## src/rtl/pid_gain_regbank_pkg.sv

```systemverilog
// Shared constants and types for the PID gain register bank.
// CTRL/STATUS bit positions and the commit FSM state encoding.
package pid_regbank_pkg;

    localparam int CTRL_COMMIT = 0;
    localparam int CTRL_REVERT = 1;

    localparam int ST_ARMED   = 0;
    localparam int ST_PENDING = 1;
    localparam int ST_ERR     = 2;

    typedef enum logic {
        IDLE  = 1'b0,
        ARMED = 1'b1
    } commit_state_e;

endpackage

```

## src/rtl/pid_gain_regbank_slot.sv

```systemverilog
// One shadow/active gain register pair.
// Apply copies shadow into active; revert copies active back into shadow.
module pid_gain_slot #(
    parameter int DATA_W      = 6,
    parameter int RESET_VALUE = 0
) (
    input  logic              clk,
    input  logic              rst,
    input  logic              we_i,
    input  logic [DATA_W-1:0] wdata_i,
    input  logic              apply_i,
    input  logic              revert_i,
    output logic [DATA_W-1:0] shadow_o,
    output logic [DATA_W-1:0] active_o
);

    logic [DATA_W-1:0] shadow_q;
    logic [DATA_W-1:0] active_q;

    always_ff @(posedge clk or posedge rst) begin
        if (rst) begin
            shadow_q <= DATA_W'(RESET_VALUE);
            active_q <= DATA_W'(RESET_VALUE);
        end else begin
            // apply samples the pre-edge shadow; a same-cycle write only lands in shadow
            if (apply_i) active_q <= shadow_q;
            if (revert_i) shadow_q <= active_q;
            else if (we_i) shadow_q <= wdata_i;
        end
    end

    assign shadow_o = shadow_q;
    assign active_o = active_q;

endmodule

```

## src/rtl/pid_gain_regbank.sv

```systemverilog
// Double-buffered PID gain register bank with auto-increment pointer,
// frame-synchronous commit, revert and sticky address-error status.
module pid_gain_regbank
    import pid_regbank_pkg::*;
#(
    parameter int NUM_REGS    = 3,
    parameter int DATA_W      = 6,
    parameter int ADDR_W      = 8,
    parameter int RESET_VALUE = 0
) (
    input  logic                       clk,
    input  logic                       rst,
    input  logic                       addr_load,
    input  logic [ADDR_W-1:0]          addr_in,
    input  logic                       wr_en,
    input  logic [DATA_W-1:0]          wr_data,
    input  logic                       rd_en,
    output logic [DATA_W-1:0]          rd_data,
    output logic                       rd_valid,
    input  logic                       frame_strobe,
    output logic [NUM_REGS*DATA_W-1:0] gains,
    output logic                       commit_armed,
    output logic                       pending,
    output logic                       addr_err
);

    localparam logic [ADDR_W-1:0] CTRL_A = ADDR_W'(NUM_REGS);

    logic [ADDR_W-1:0] ptr_q;
    logic [ADDR_W-1:0] eff;
    logic              is_gain, is_ctrl, is_oob;
    logic              wr_gain, wr_ctrl, do_rd, access;
    logic              revert, commit, apply;
    logic              pending_q, pending_d;
    logic              err_q, err_d;
    logic              rd_valid_q;
    logic [DATA_W-1:0] rd_data_q, rd_data_d, shadow_sel, status_w;
    commit_state_e     state_q;

    logic [DATA_W-1:0] shadow [NUM_REGS];
    logic [DATA_W-1:0] active [NUM_REGS];

    assign eff     = addr_load ? addr_in : ptr_q;
    assign is_gain = eff < CTRL_A;
    assign is_ctrl = eff == CTRL_A;
    assign is_oob  = eff > CTRL_A;
    assign wr_gain = wr_en & is_gain;
    assign wr_ctrl = wr_en & is_ctrl;
    assign do_rd   = rd_en & ~wr_en;
    assign access  = wr_en | rd_en;

    assign revert = wr_ctrl & wr_data[CTRL_REVERT];
    assign commit = wr_ctrl & wr_data[CTRL_COMMIT] & ~revert;
    assign apply  = (state_q == ARMED) & frame_strobe & ~revert;

    for (genvar k = 0; k < NUM_REGS; k++) begin : g_slot
        pid_gain_slot #(
            .DATA_W      (DATA_W),
            .RESET_VALUE (RESET_VALUE)
        ) u_slot (
            .clk      (clk),
            .rst      (rst),
            .we_i     (wr_gain && (eff == ADDR_W'(k))),
            .wdata_i  (wr_data),
            .apply_i  (apply),
            .revert_i (revert),
            .shadow_o (shadow[k]),
            .active_o (active[k])
        );
        assign gains[k*DATA_W +: DATA_W] = active[k];
    end

    always_comb begin
        shadow_sel = '0;
        for (int k = 0; k < NUM_REGS; k++) begin
            if (eff == ADDR_W'(k)) shadow_sel = shadow[k];
        end
    end

    assign status_w = DATA_W'({err_q, pending_q, state_q == ARMED});

    always_comb begin
        rd_data_d = rd_data_q;
        if (do_rd) begin
            if (is_gain) rd_data_d = shadow_sel;
            else if (is_ctrl) rd_data_d = status_w;
            else rd_data_d = '0;
        end
    end

    always_comb begin
        pending_d = pending_q;
        if (apply || revert) pending_d = 1'b0;
        if (wr_gain) pending_d = 1'b1;
    end

    // out-of-range set wins over a same-cycle STATUS-read clear
    always_comb begin
        err_d = err_q;
        if (do_rd && is_ctrl) err_d = 1'b0;
        if (access && is_oob) err_d = 1'b1;
    end

    always_ff @(posedge clk or posedge rst) begin
        if (rst) begin
            state_q <= IDLE;
        end else begin
            unique case (state_q)
                IDLE: begin
                    if (commit) state_q <= ARMED;
                end
                ARMED: begin
                    if (revert) state_q <= IDLE;
                    else if (commit) state_q <= ARMED;
                    else if (frame_strobe) state_q <= IDLE;
                end
                default: state_q <= IDLE;
            endcase
        end
    end

    always_ff @(posedge clk or posedge rst) begin
        if (rst) begin
            ptr_q      <= '0;
            pending_q  <= 1'b0;
            err_q      <= 1'b0;
            rd_valid_q <= 1'b0;
            rd_data_q  <= '0;
        end else begin
            if (access) ptr_q <= (eff >= CTRL_A) ? '0 : eff + ADDR_W'(1);
            else if (addr_load) ptr_q <= addr_in;
            pending_q  <= pending_d;
            err_q      <= err_d;
            rd_valid_q <= do_rd;
            rd_data_q  <= rd_data_d;
        end
    end

    assign rd_data      = rd_data_q;
    assign rd_valid     = rd_valid_q;
    assign commit_armed = (state_q == ARMED);
    assign pending      = pending_q;
    assign addr_err     = err_q;

endmodule

```

## config.mk

```make
export PLATFORM = ihp-sg13g2
export DESIGN_NAME = pid_gain_regbank
export DESIGN_NICKNAME = d
export VERILOG_FILES = /design/src/rtl/pid_gain_regbank_pkg.sv /design/src/rtl/pid_gain_regbank_slot.sv /design/src/rtl/pid_gain_regbank.sv
export SDC_FILE = /design/constraint.sdc
export NUM_CORES = 1
export LEC_CHECK = 0
export BUFFER_PORTS_ARGS = -buffer_cell sg13g2_buf_1
export CAP_MARGIN = 0
export CORE_UTILIZATION = 56
export DETAILED_ROUTE_END_ITERATION = 16
export PLACE_DENSITY = 0.86
export SETUP_SLACK_MARGIN = 0.05
export SYNTH_ARGS = -nofsm -noshare
export SYNTH_HDL_FRONTEND = slang
export SYNTH_HIERARCHICAL = 1
export SYNTH_SLANG_ARGS = --single-unit
```

## constraint.sdc

```tcl
create_clock -name clk -period 1.6 [get_ports clk]
set_input_delay 0.08 -clock clk [delete_from_list [all_inputs] [get_ports clk]]
set_output_delay 0.08 -clock clk [all_outputs]
set_load 0.02 [all_outputs]
```

==> summary.md, run 1 <==
| Metric | Value |
|---|---|
| Synth top area cells | dfrbpq_1 (56%), mux2_1 (21%), a21oi_1 (2.7%), nand2_1 (2.6%), o21ai_1 (2.1%) |
| Register area | 2650 sq um |
| TritonCTS Sinks | 54 |
| Metal3 GRT Util | 0.117 |
| Synth Instances | 229 |
| Final hold vios | 0 |
| Peak VDD IR | 5.93 mV |
| H-tree levels | 3 |
| Synthesized area | 4760 sq um |
| Worst hold path type | input pin to flop |
| Largest net degree at the start of global routing | 9 |
| Largest fanout on the critical path | 8 |
| GR Util Metal4 | 0.00386 |
| CTS Buf Count | 9 |
| CP startpoint kind | flop |
| Hold wc startpoint | addr_in[5] |
| # Taps | 0 |
| Die width | 127 um |
| Multi-input gate area | 1890 sq um |
| Max-fanout violation count | 0 |
| Initial DRC count | 150 |
| Avg Inst Size Synth | 20.8 sq um |
| DR WL/cell | 28.9 um |
| GR Util All Layers | 0.0758 |
| Post-synth top flop | dfrbpq_1 |
| # IOs | 48 |
| Data arrival time of the worst path | 1.57 ns |
| Height of the die | 127 um |
| Nets | 315 |
| Most frequent cell after synthesis | mux2_1 |
| RR Startpoint | ptr_q[7]$_DFF_PP0_ |
| CP startpoint | ptr_q[7]$_DFF_PP0_ |
| Final worst slack | 0.139 ns |
| RSZ-0062 raised after global routing | false |
| Vias per std cell | 6.49 |
| Outcome | finished clean |
| Pins Over Slew Limit | 0 |
| CP Class | flop to flop |
| Yosys reg bits | 54 |
| Setup Skew | 0.00661 ns |
| Synth cell types | 25 |
| Gr busiest metal | Metal2 |
| Synth warn | 6 |
| Overall Power | 3.54 mW |
| CTS root buffer | buf_4 |
| Final setup violation count | 0 |
| Share of layout cells above drive strength 1 | 0.0508 |
| Skew-Pair Late Insertion Delay | 0.23 ns |
| Place WS | 0.0742 ns |
| Clock slew at reported path FFs | 0.05 ns |
| Vias | 1,914 |
| CTS tree | built |
| Area of the core | 8320 sq um |
| Total negative setup slack | 0 ns |
| Fillers | 413 |
| Yosys top cell by area | dfrbpq_1 |
| CTS hold repair buffers | 0 |
| Area Growth Syn to Fin | 10.2% |
| Post-DP HPWL | 6.85 mm |
| Max Freq | 0.684 GHz |
| Initial Util | 0.573 |
| Power Density | 674 nW/um^2 |
| Fin crit period | 1.46 ns |
| Maximum clock insertion buffer count | 2 |
| Seq/Total Area, Yosys | 0.555 |
| Syn Nets | 249 |
| Fin crit share | 0.913 |
| Initial antenna violation count | 0 |
| Top-area cell type share of the netlist area | 0.555 |
| Antenna Nets Post-Route | 0 |
| PortBufs | 47 |
| Leak | 220 nW |
| Vias in the first global route | 2,021 |
| Std-Cell Rows | 24 |
| Detailed Routing Iterations Pass 1 | 4 |
| Total of max-cap violations | 0 |
| N_diodes | 0 |
| Routed WL | 8.51 mm |
| Metal2 Use GR | 0.192 |
| Die ar. | 16,200 sq um |
| First-pass GRT wire length | 13.3 mm |
| Worst-Margin Slew | 0.241 ns |
| Grt ovf | 0 |
| Worst setup EP type | flop |
| Residual DRC count | 0 |
| CP Data Required Time | 1.71 ns |
| Placer congestion estimate | 0.522 |
| Slew HR | 0.904 |
| Top post-synthesis cells by count | mux2_1 (55), dfrbpq_1 (54), nand2_1 (17), a21oi_1 (14), inv_1 (12) |
[where the power goes]
group	total, mW	switching, mW	internal (mW)
Combinational	0.603	0.288	0.315
Clock	0.488	0.277	0.211
Sequential	2.45	0.177	2.27
Total	3.54	0.742	2.80
[routing by layer]
metal / wire length (um) / part of all wire
Metal4: 336 / 0.039
Metal3: 3740 / 0.44
Metal2: 4440 / 0.52
Metal5: 0 / 0
[critical path: stages (launching register included)]
cell and delay, ns:
dfrbpq_1 0.19, nor4_1 0.17, nand2_1 0.18, a21oi_2 0.13, and3_1 0.17, buf_2 0.14
buf_2 0.18, mux2_1 0.19
[layout make-up]
class                      instances  share of cell area
clock inverter                     2             0.00207
timing repair buffer              69              0.0968
inverter                          12              0.0124
sequential                        54               0.504
multi-input combinational        149               0.360
clock buffer                       9              0.0249
[logic make-up after synthesis]
family	Yosys count	synth area share
AND/OR/NAND/NOR	58	0.108
multiplexers	55	0.210
flip-flops	54	0.555
AO/OA/AOI/OAI	36	0.0777
buffers and inverters	26	0.0495
[placed cells by master, fill, tap and decap left out, types with 2 or more instances in the layout]
cell type and n:
buf_2 4, o21ai_1 11, nand3_1 6, a21oi_1 13
mux2_1 55, a22oi_1 3, and2_1 4, nor2b_1 2
buf_4 9, dfrbpq_1 54, nor2_1 8, nand2b_1 8
nand4_1 6, inv_1 14, nand2_1 17, a21o_1 3
nor3_1 2, buf_1 65, a221oi_1 5
[path summary, 6_finish.rpt]
| path | slack (ns) | endpoint | cells past startpoint |
|---|---|---|---|
| hold reg to reg | 0.29 | rd_data[1]$_DFFE_PP0P_ | 2 |
| setup / recovery | 0.14 | g_slot[0].u_slot/shadow_o[0]$_DFFE_PP0P_ | 7 |
| min in group asynchronous | 0.22 | g_slot[2].u_slot/active_o[4]$_DFFE_PP0P_ | 2 |
| hold / removal | 0.04 | ptr_q[5]$_DFF_PP0_ | 3 |
| setup reg to reg | 0.14 | g_slot[0].u_slot/shadow_o[0]$_DFFE_PP0P_ | 7 |
| max in group asynchronous | 1.06 | rd_data[5]$_DFFE_PP0P_ | 3 |
[metrics by stage]
stage	instance area, sq um	hold WS, ns	std cells	util
finish	5250	0.0422	295	0.631
global route	5250	0.0201	295	0.631
CTS	5240	0.0244	295	0.630
detailed placement	5100	0.274	284	0.613
global placement	5100	0.271	284	0.613
floorplan	4760	0.190	229	-
[state kept, by name, summed over array words and instances, names as in the netlist]
| register | flops |
|---|---|
| ptr_q | 8 |
| commit_armed | 1 |
| pending | 1 |
| addr_err | 1 |
| g_slot.u_slot/shadow_o | 18 |
| g_slot.u_slot/active_o | 18 |
| rd_valid | 1 |
| rd_data | 6 |
[what timing repair did]
item	4_1_cts	5_1_grt
endpoints found under the setup margin	0	22
gates resized for setup	0	2
setup buffers	0	0
endpoints found under the hold margin	0	0
No activity file was read; power rests on OpenSTA's default activity.
==> inputs of run 2 (changes only) <==
Settings changed: SLEW_MARGIN set to 15.
Clock period 1.6 ns to 1.5 ns, I/O delays scaled along.
==> run 2 against run 1 <==
Effect of this change: largest cell class unchanged; clock skew shrank 0.0030 ns; sequential share of layout area shrank 0.26 points; largest power group unchanged; register-to-register slack gained 0.05 ns; first-iteration DRC count grew 1.3%; hold slack lost 0.010 ns; combinational power grew 6.5%; sequential power grew 7%.
==> summary.md, run 2 (synthesis results as in run 1) <==
| Metric | Value |
|---|---|
| Outcome | finished clean |
| Nets | 316 |
| # IOs | 48 |
| Maximum clock insertion buffer count | 2 |
| Initial Util | 0.573 |
| Reg2Reg Depth | 6 |
| R2r endpoint | g_slot[1].u_slot/shadow_o[2]$_DFFE_PP0P_ |
| Detailed Routing Iterations Pass 1 | 4 |
| Worst hold endpoint | ptr_q[4]$_DFF_PP0_ |
| Non-filler cells, final | 296 |
| Cell Count Post-Placement | 285 |
| Clock power share | 0.136 |
| Hold Path Stages | 3 |
| Slew HR | 0.894 |
| Pins Over Slew Limit | 0 |
| N_diodes | 0 |
| Area Growth Syn to Fin | 10.7% |
| Height of the die | 127 um |
| Comb pwr share | 0.170 |
| Post-DP HPWL | 6.82 mm |
| Share of layout cells above drive strength 1 | 0.0642 |
| Power Density | 715 nW/um^2 |
| # Taps | 0 |
| Fin crit share | 0.875 |
| Antenna Nets Post-Route | 0 |
| CP startpoint | ptr_q[0]$_DFF_PP0_ |
| Area of the core | 8320 sq um |
| Metal3 WL post-DR | 3.68 mm |
| Cell internal pwr | 2.98 mW |
| Data arrival time of the worst path | 1.43 ns |
| Final instance area | 5270 sq um |
| Std-Cell Rows | 24 |
| Fillers | 410 |
| WHS | 0.0322 ns |
| Worst R2R Setup Slack | 0.19 ns |
| RSZ-0062 raised after global routing | false |
| Die width | 127 um |
| GR Util All Layers | 0.0764 |
| H-tree levels | 3 |
| Final setup violation count | 0 |
| Die ar. | 16,200 sq um |
| Leak | 217 nW |
| PortBufs | 47 |
| Psw | 785 uW |
| Skew-Pair Late Insertion Delay | 0.23 ns |
| Most frequent cells in the layout | buf_1 (64), mux2_1 (55), dfrbpq_1 (54) |
| Metal4 wire length | 214 um |
| Hold wc startpoint | addr_in[4] |
| Total of max-cap violations | 0 |
| Peak VDD IR | 3.35 mV |
| CP startpoint kind | flop |
| Fraction of power consumed by sequential logic | 0.693 |
| Worst setup EP type | flop |
| CP Class | flop to flop |
| Routed WL | 8.48 mm |
| TritonCTS Sinks | 54 |
| RR Startpoint | ptr_q[0]$_DFF_PP0_ |
| Residual DRC count | 0 |
| Worst-Margin Slew | 0.265 ns |
| Initial DRC count | 152 |
| Max Freq | 0.762 GHz |
| Cell area after placement | 5110 sq um |
| Grt ovf | 0 |
| Vias in the first global route | 1,972 |
| Sw Ratio | 0.208 |
| Max-fanout violation count | 0 |
| Vias per std cell | 6.46 |
| Placer congestion estimate | 0.518 |
| CTS Buf Count | 9 |
| Clock slew at reported path FFs | 0.05 ns |
| Commonest non-fill, non-tap cell in the layout | buf_1 |
| Vias | 1,911 |
| Worst hold path type | input pin to flop |
| First-pass GRT wire length | 13.2 mm |
| Largest net degree at the start of global routing | 9 |
| CTS root buffer | buf_4 |
| Final hold vios | 0 |
| DR WL/cell | 28.6 um |
| Initial antenna violation count | 0 |
| Largest fanout on the critical path | 6 |
| CTS tree | built |
| Setup Skew | 0.00360 ns |
| Total negative setup slack | 0 ns |
| CP Data Required Time | 1.62 ns |
| CTS hold repair buffers | 0 |
| DRT Metal2 WL | 4.57 mm |
| Fin crit period | 1.31 ns |
run 2: timing repair:
item,in CTS,in global routing
endpoints found under the setup margin,0,34
gates resized for setup,0,6
setup buffers,0,0
run 2: power by group through the flow:
stage / registers [mW] / clock network, mW / logic (mW)
final: 2.61 / 0.515 / 0.642
after global routing: 2.65 / 0.573 / 0.701
after floorplan: 2.65 / 0 / 0.383
after CTS: 2.62 / 0.529 / 0.645
after global placement: 2.63 / 0 / 0.623
after detailed placement: 2.64 / 0 / 0.642
run 2: metrics by stage:
| step | setup WS (ns) | power [mW] | util |
|---|---|---|---|
| 2_1_floorplan | 0.262 | 3.04 | - |
| 3_3_place_gp | 0.133 | 3.25 | 0.614 |
| 3_5_place_dp | 0.0685 | 3.29 | 0.614 |
| 4_1_cts | 0.0756 | 3.79 | 0.631 |
| 5_1_grt | 0.0943 | 3.92 | 0.634 |
| 6_report | 0.187 | 3.77 | 0.634 |
run 2: critical path: stages, from the launching register on:
cell	delay [ns]
dfrbpq_1	0.23
mux2_1	0.17
nand3_1	0.10
a21oi_1	0.12
and2_1	0.24
mux2_1	0.21
mux2_1	0.12
run 2: worst max-delay path by stage:
stage | slack [ns] | cells after the start | endpoint
after floorplan | 0.26 | 9 | g_slot[2].u_slot/shadow_o[0]$_DFFE_PP0P_
after global placement | 0.13 | 8 | g_slot[1].u_slot/shadow_o[3]$_DFFE_PP0P_
after detailed placement | 0.07 | 8 | g_slot[2].u_slot/shadow_o[0]$_DFFE_PP0P_
after CTS | 0.08 | 7 | g_slot[2].u_slot/shadow_o[0]$_DFFE_PP0P_
after global routing | 0.09 | 6 | g_slot[1].u_slot/shadow_o[1]$_DFFE_PP0P_
final | 0.19 | 6 | g_slot[1].u_slot/shadow_o[2]$_DFFE_PP0P_
run 2: routing by layer:
| layer | track usage | part of all wire | up-vias |
|---|---|---|---|
| Metal5 | 0 | 0.0018 | - |
| Metal4 | 0.000594 | 0.025 | 4 |
| Metal3 | 0.113 | 0.43 | 52 |
| Metal2 | 0.204 | 0.54 | 869 |
| Metal1 | - | - | 986 |
run 2: area by class of cell:
cell class / instances / area, sq um / area share
multi-input combinational: 149 / 1900 / 0.360
sequential: 54 / 2650 / 0.502
inverter: 12 / 65.3 / 0.0124
clock buffer: 9 / 131 / 0.0248
timing repair buffer: 70 / 524 / 0.0994
clock inverter: 2 / 10.9 / 0.00206
==> inputs of run 3 (changes only) <==
Settings changed: CELL_PAD_IN_SITES_DETAIL_PLACEMENT set to 1, CELL_PAD_IN_SITES_GLOBAL_PLACEMENT set to 2, CORE_UTILIZATION 56 to 39, PLACE_DENSITY 0.86 to 0.85, RECOVER_POWER set to 50.
==> run 3 against run 2 <==
Effect of this change: utilization fell by 18 points; design area rose by 1.0%; critical path depth rose by 2; clock power rose by 4%; combinational power barely moved; clock skew rose by 0.0027 ns; fmax fell by 4.4%; largest power group unchanged; via count fell by 2.0%; count of clock-buffer cells in the layout did not move; sequential share of layout area fell by 0.50 points; non-clock buffer count rose by 2; critical path type unchanged.
==> summary.md, run 3 (synthesis results as in run 1) <==
| Metric | Value |
|---|---|
| Fin crit share | 0.916 |
| CTS root buffer | buf_4 |
| Area Growth Syn to Fin | 11.8% |
| GR Util All Layers | 0.0600 |
| Crit-path leading delay family | simple AND/OR/NAND/NOR gates |
| Height of the die | 146 um |
| Crit path buf inv count | 2 |
| Peak VDD IR | 6.66 mV |
| Metal3 WL post-DR | 4.42 mm |
| Crit-path max cell delay | 0.20 ns |
| Final setup violation count | 0 |
| Final hold vios | 0 |
| Max-fanout violation count | 0 |
| DR WL/cell | 30.7 um |
| WP depth | 8 |
| CTS tree | built |
| Critical-path cell list | nor4_2 -> nand2_1 -> a21oi_2 -> and3_1 -> nor2_1 -> buf_8 -> buf_1 -> mux2_1 |
| Slew HR | 0.908 |
| Worst hold path type | input pin to flop |
| Std-Cell Rows | 28 |
| # Taps | 0 |
| Worst setup EP type | flop |
| Power Density | 711 nW/um^2 |
| Routed WL | 9.16 mm |
| Largest net degree at the start of global routing | 9 |
| Detailed Routing Iterations Pass 1 | 4 |
| Most frequent cells in the layout | buf_1 (67), mux2_1 (55), dfrbpq_1 (54) |
| Initial Util | 0.409 |
| Fraction of power consumed by sequential logic | 0.689 |
| Outcome | finished clean |
| Die width | 146 um |
| Metal4 wire length | 50 um |
| CP startpoint kind | flop |
| Post-DP HPWL | 7.23 mm |
| CTS Buf Count | 9 |
| First-pass GRT wire length | 14.0 mm |
| Data arrival time of the worst path | 1.49 ns |
| Vias in the first global route | 2,081 |
| Skew-Pair Late Insertion Delay | 0.24 ns |
| RSZ-0062 raised after global routing | false |
| PortBufs | 47 |
| Cell internal pwr | 2.99 mW |
| Grt ovf | 0 |
| Worst-Margin Slew | 0.229 ns |
| Maximum clock insertion buffer count | 2 |
| Overall Power | 3.79 mW |
| Initial DRC count | 65 |
| Vias | 1,872 |
| Fillers | 760 |
| Commonest non-fill, non-tap cell in the layout | buf_1 |
| Sw Ratio | 0.212 |
| Share of layout cells above drive strength 1 | 0.0604 |
| Total of max-cap violations | 0 |
| Leak | 397 nW |
| Area of the core | 11,600 sq um |
| Reg2Reg Depth | 8 |
| Largest fanout on the critical path | 7 |
| Placer congestion estimate | 0.486 |
| TritonCTS Sinks | 54 |
| Die ar. | 21,200 sq um |
| Vias per std cell | 6.28 |
| Max Freq | 0.728 GHz |
| Total negative setup slack | 0 ns |
| DR top layer | Metal4 |
| Hold Path Stages | 3 |
| H-tree levels | 3 |
| Pins Over Slew Limit | 0 |
| Initial antenna violation count | 0 |
| Fin crit period | 1.37 ns |
| Setup Skew | 0.00628 ns |
| # IOs | 48 |
| Comb pwr share | 0.170 |
| Nets | 318 |
| Clock slew at reported path FFs | 0.05 ns |
| N_diodes | 0 |
| DRT Metal2 WL | 4.69 mm |
| CP Data Required Time | 1.62 ns |
| Residual DRC count | 0 |
| CP Class | flop to flop |
| Clock power share | 0.141 |
| Psw | 803 uW |
| CP max stage cell | dfrbpq_1 |
| Antenna Nets Post-Route | 0 |
-- run 3: path summary, 6_finish.rpt --
path / startpoint / end / slack (ns)
max in group asynchronous: rst / addr_err$_DFFE_PP0P_ / 0.96
hold reg to reg: rd_data[1]$_DFFE_PP0P_ / rd_data[1]$_DFFE_PP0P_ / 0.28
setup reg to reg: ptr_q[7]$_DFF_PP0_ / g_slot[2].u_slot/active_o[4]$_DFFE_PP0P_ / 0.13
min in group asynchronous: rst / g_slot[0].u_slot/active_o[0]$_DFFE_PP0P_ / 0.20
hold / removal: addr_in[4] / ptr_q[4]$_DFF_PP0_ / 0.02
setup / recovery: ptr_q[7]$_DFF_PP0_ / g_slot[2].u_slot/active_o[4]$_DFFE_PP0P_ / 0.13
-- run 3: routing by layer --
metal   global-route usage  vias up
Metal5                   0        -
Metal2               0.141      867
Metal4                   0        0
Metal3               0.103       12
Metal1                   -      993
-- run 3: cell type report --
cell class | instances | area (sq um) | area share
inverter | 12 | 65.3 | 0.0123
clock buffer | 9 | 131 | 0.0245
multi-input combinational | 149 | 1900 | 0.357
sequential | 54 | 2650 | 0.497
clock inverter | 2 | 10.9 | 0.00204
timing repair buffer | 72 | 575 | 0.108
-- run 3: power by group through the flow --
stage               clock (mW)  sequential, mW  combinational, mW
floorplan                    0            2.65              0.383
global placement             0            2.64              0.638
detailed placement           0            2.64              0.647
CTS                      0.546            2.62              0.654
global route             0.605            2.65              0.709
finish                   0.534            2.61              0.645
-- run 3: metrics by stage --
step	hold slack [ns]	cell area [sq um]	setup WS [ns]	utilization	instances
floorplan	0.185	4760	0.262	-	229
global placement	0.273	5160	0.0737	0.443	286
detailed placement	0.275	5160	0.0713	0.443	286
CTS	0.0154	5310	0.0819	0.456	298
global route	0.00298	5330	0.0360	0.458	298
finish	0.0163	5330	0.126	0.458	298
-- run 3: timing repair --
action                     in CTS  in global routing
hold buffers                    0                  0
setup endpoints to repair       1                 31
setup buffers                   1                  0
pin swaps                       1                  1
resized for setup               0                  4
-- run 3: tightest hold or removal path, delay by kind of cell --
kind,cells,cell delay (ns)
AO/OA/AOI/OAI,1,0.05
buffers and inverters,1,0.06
AND/OR/NAND/NOR,1,0.04
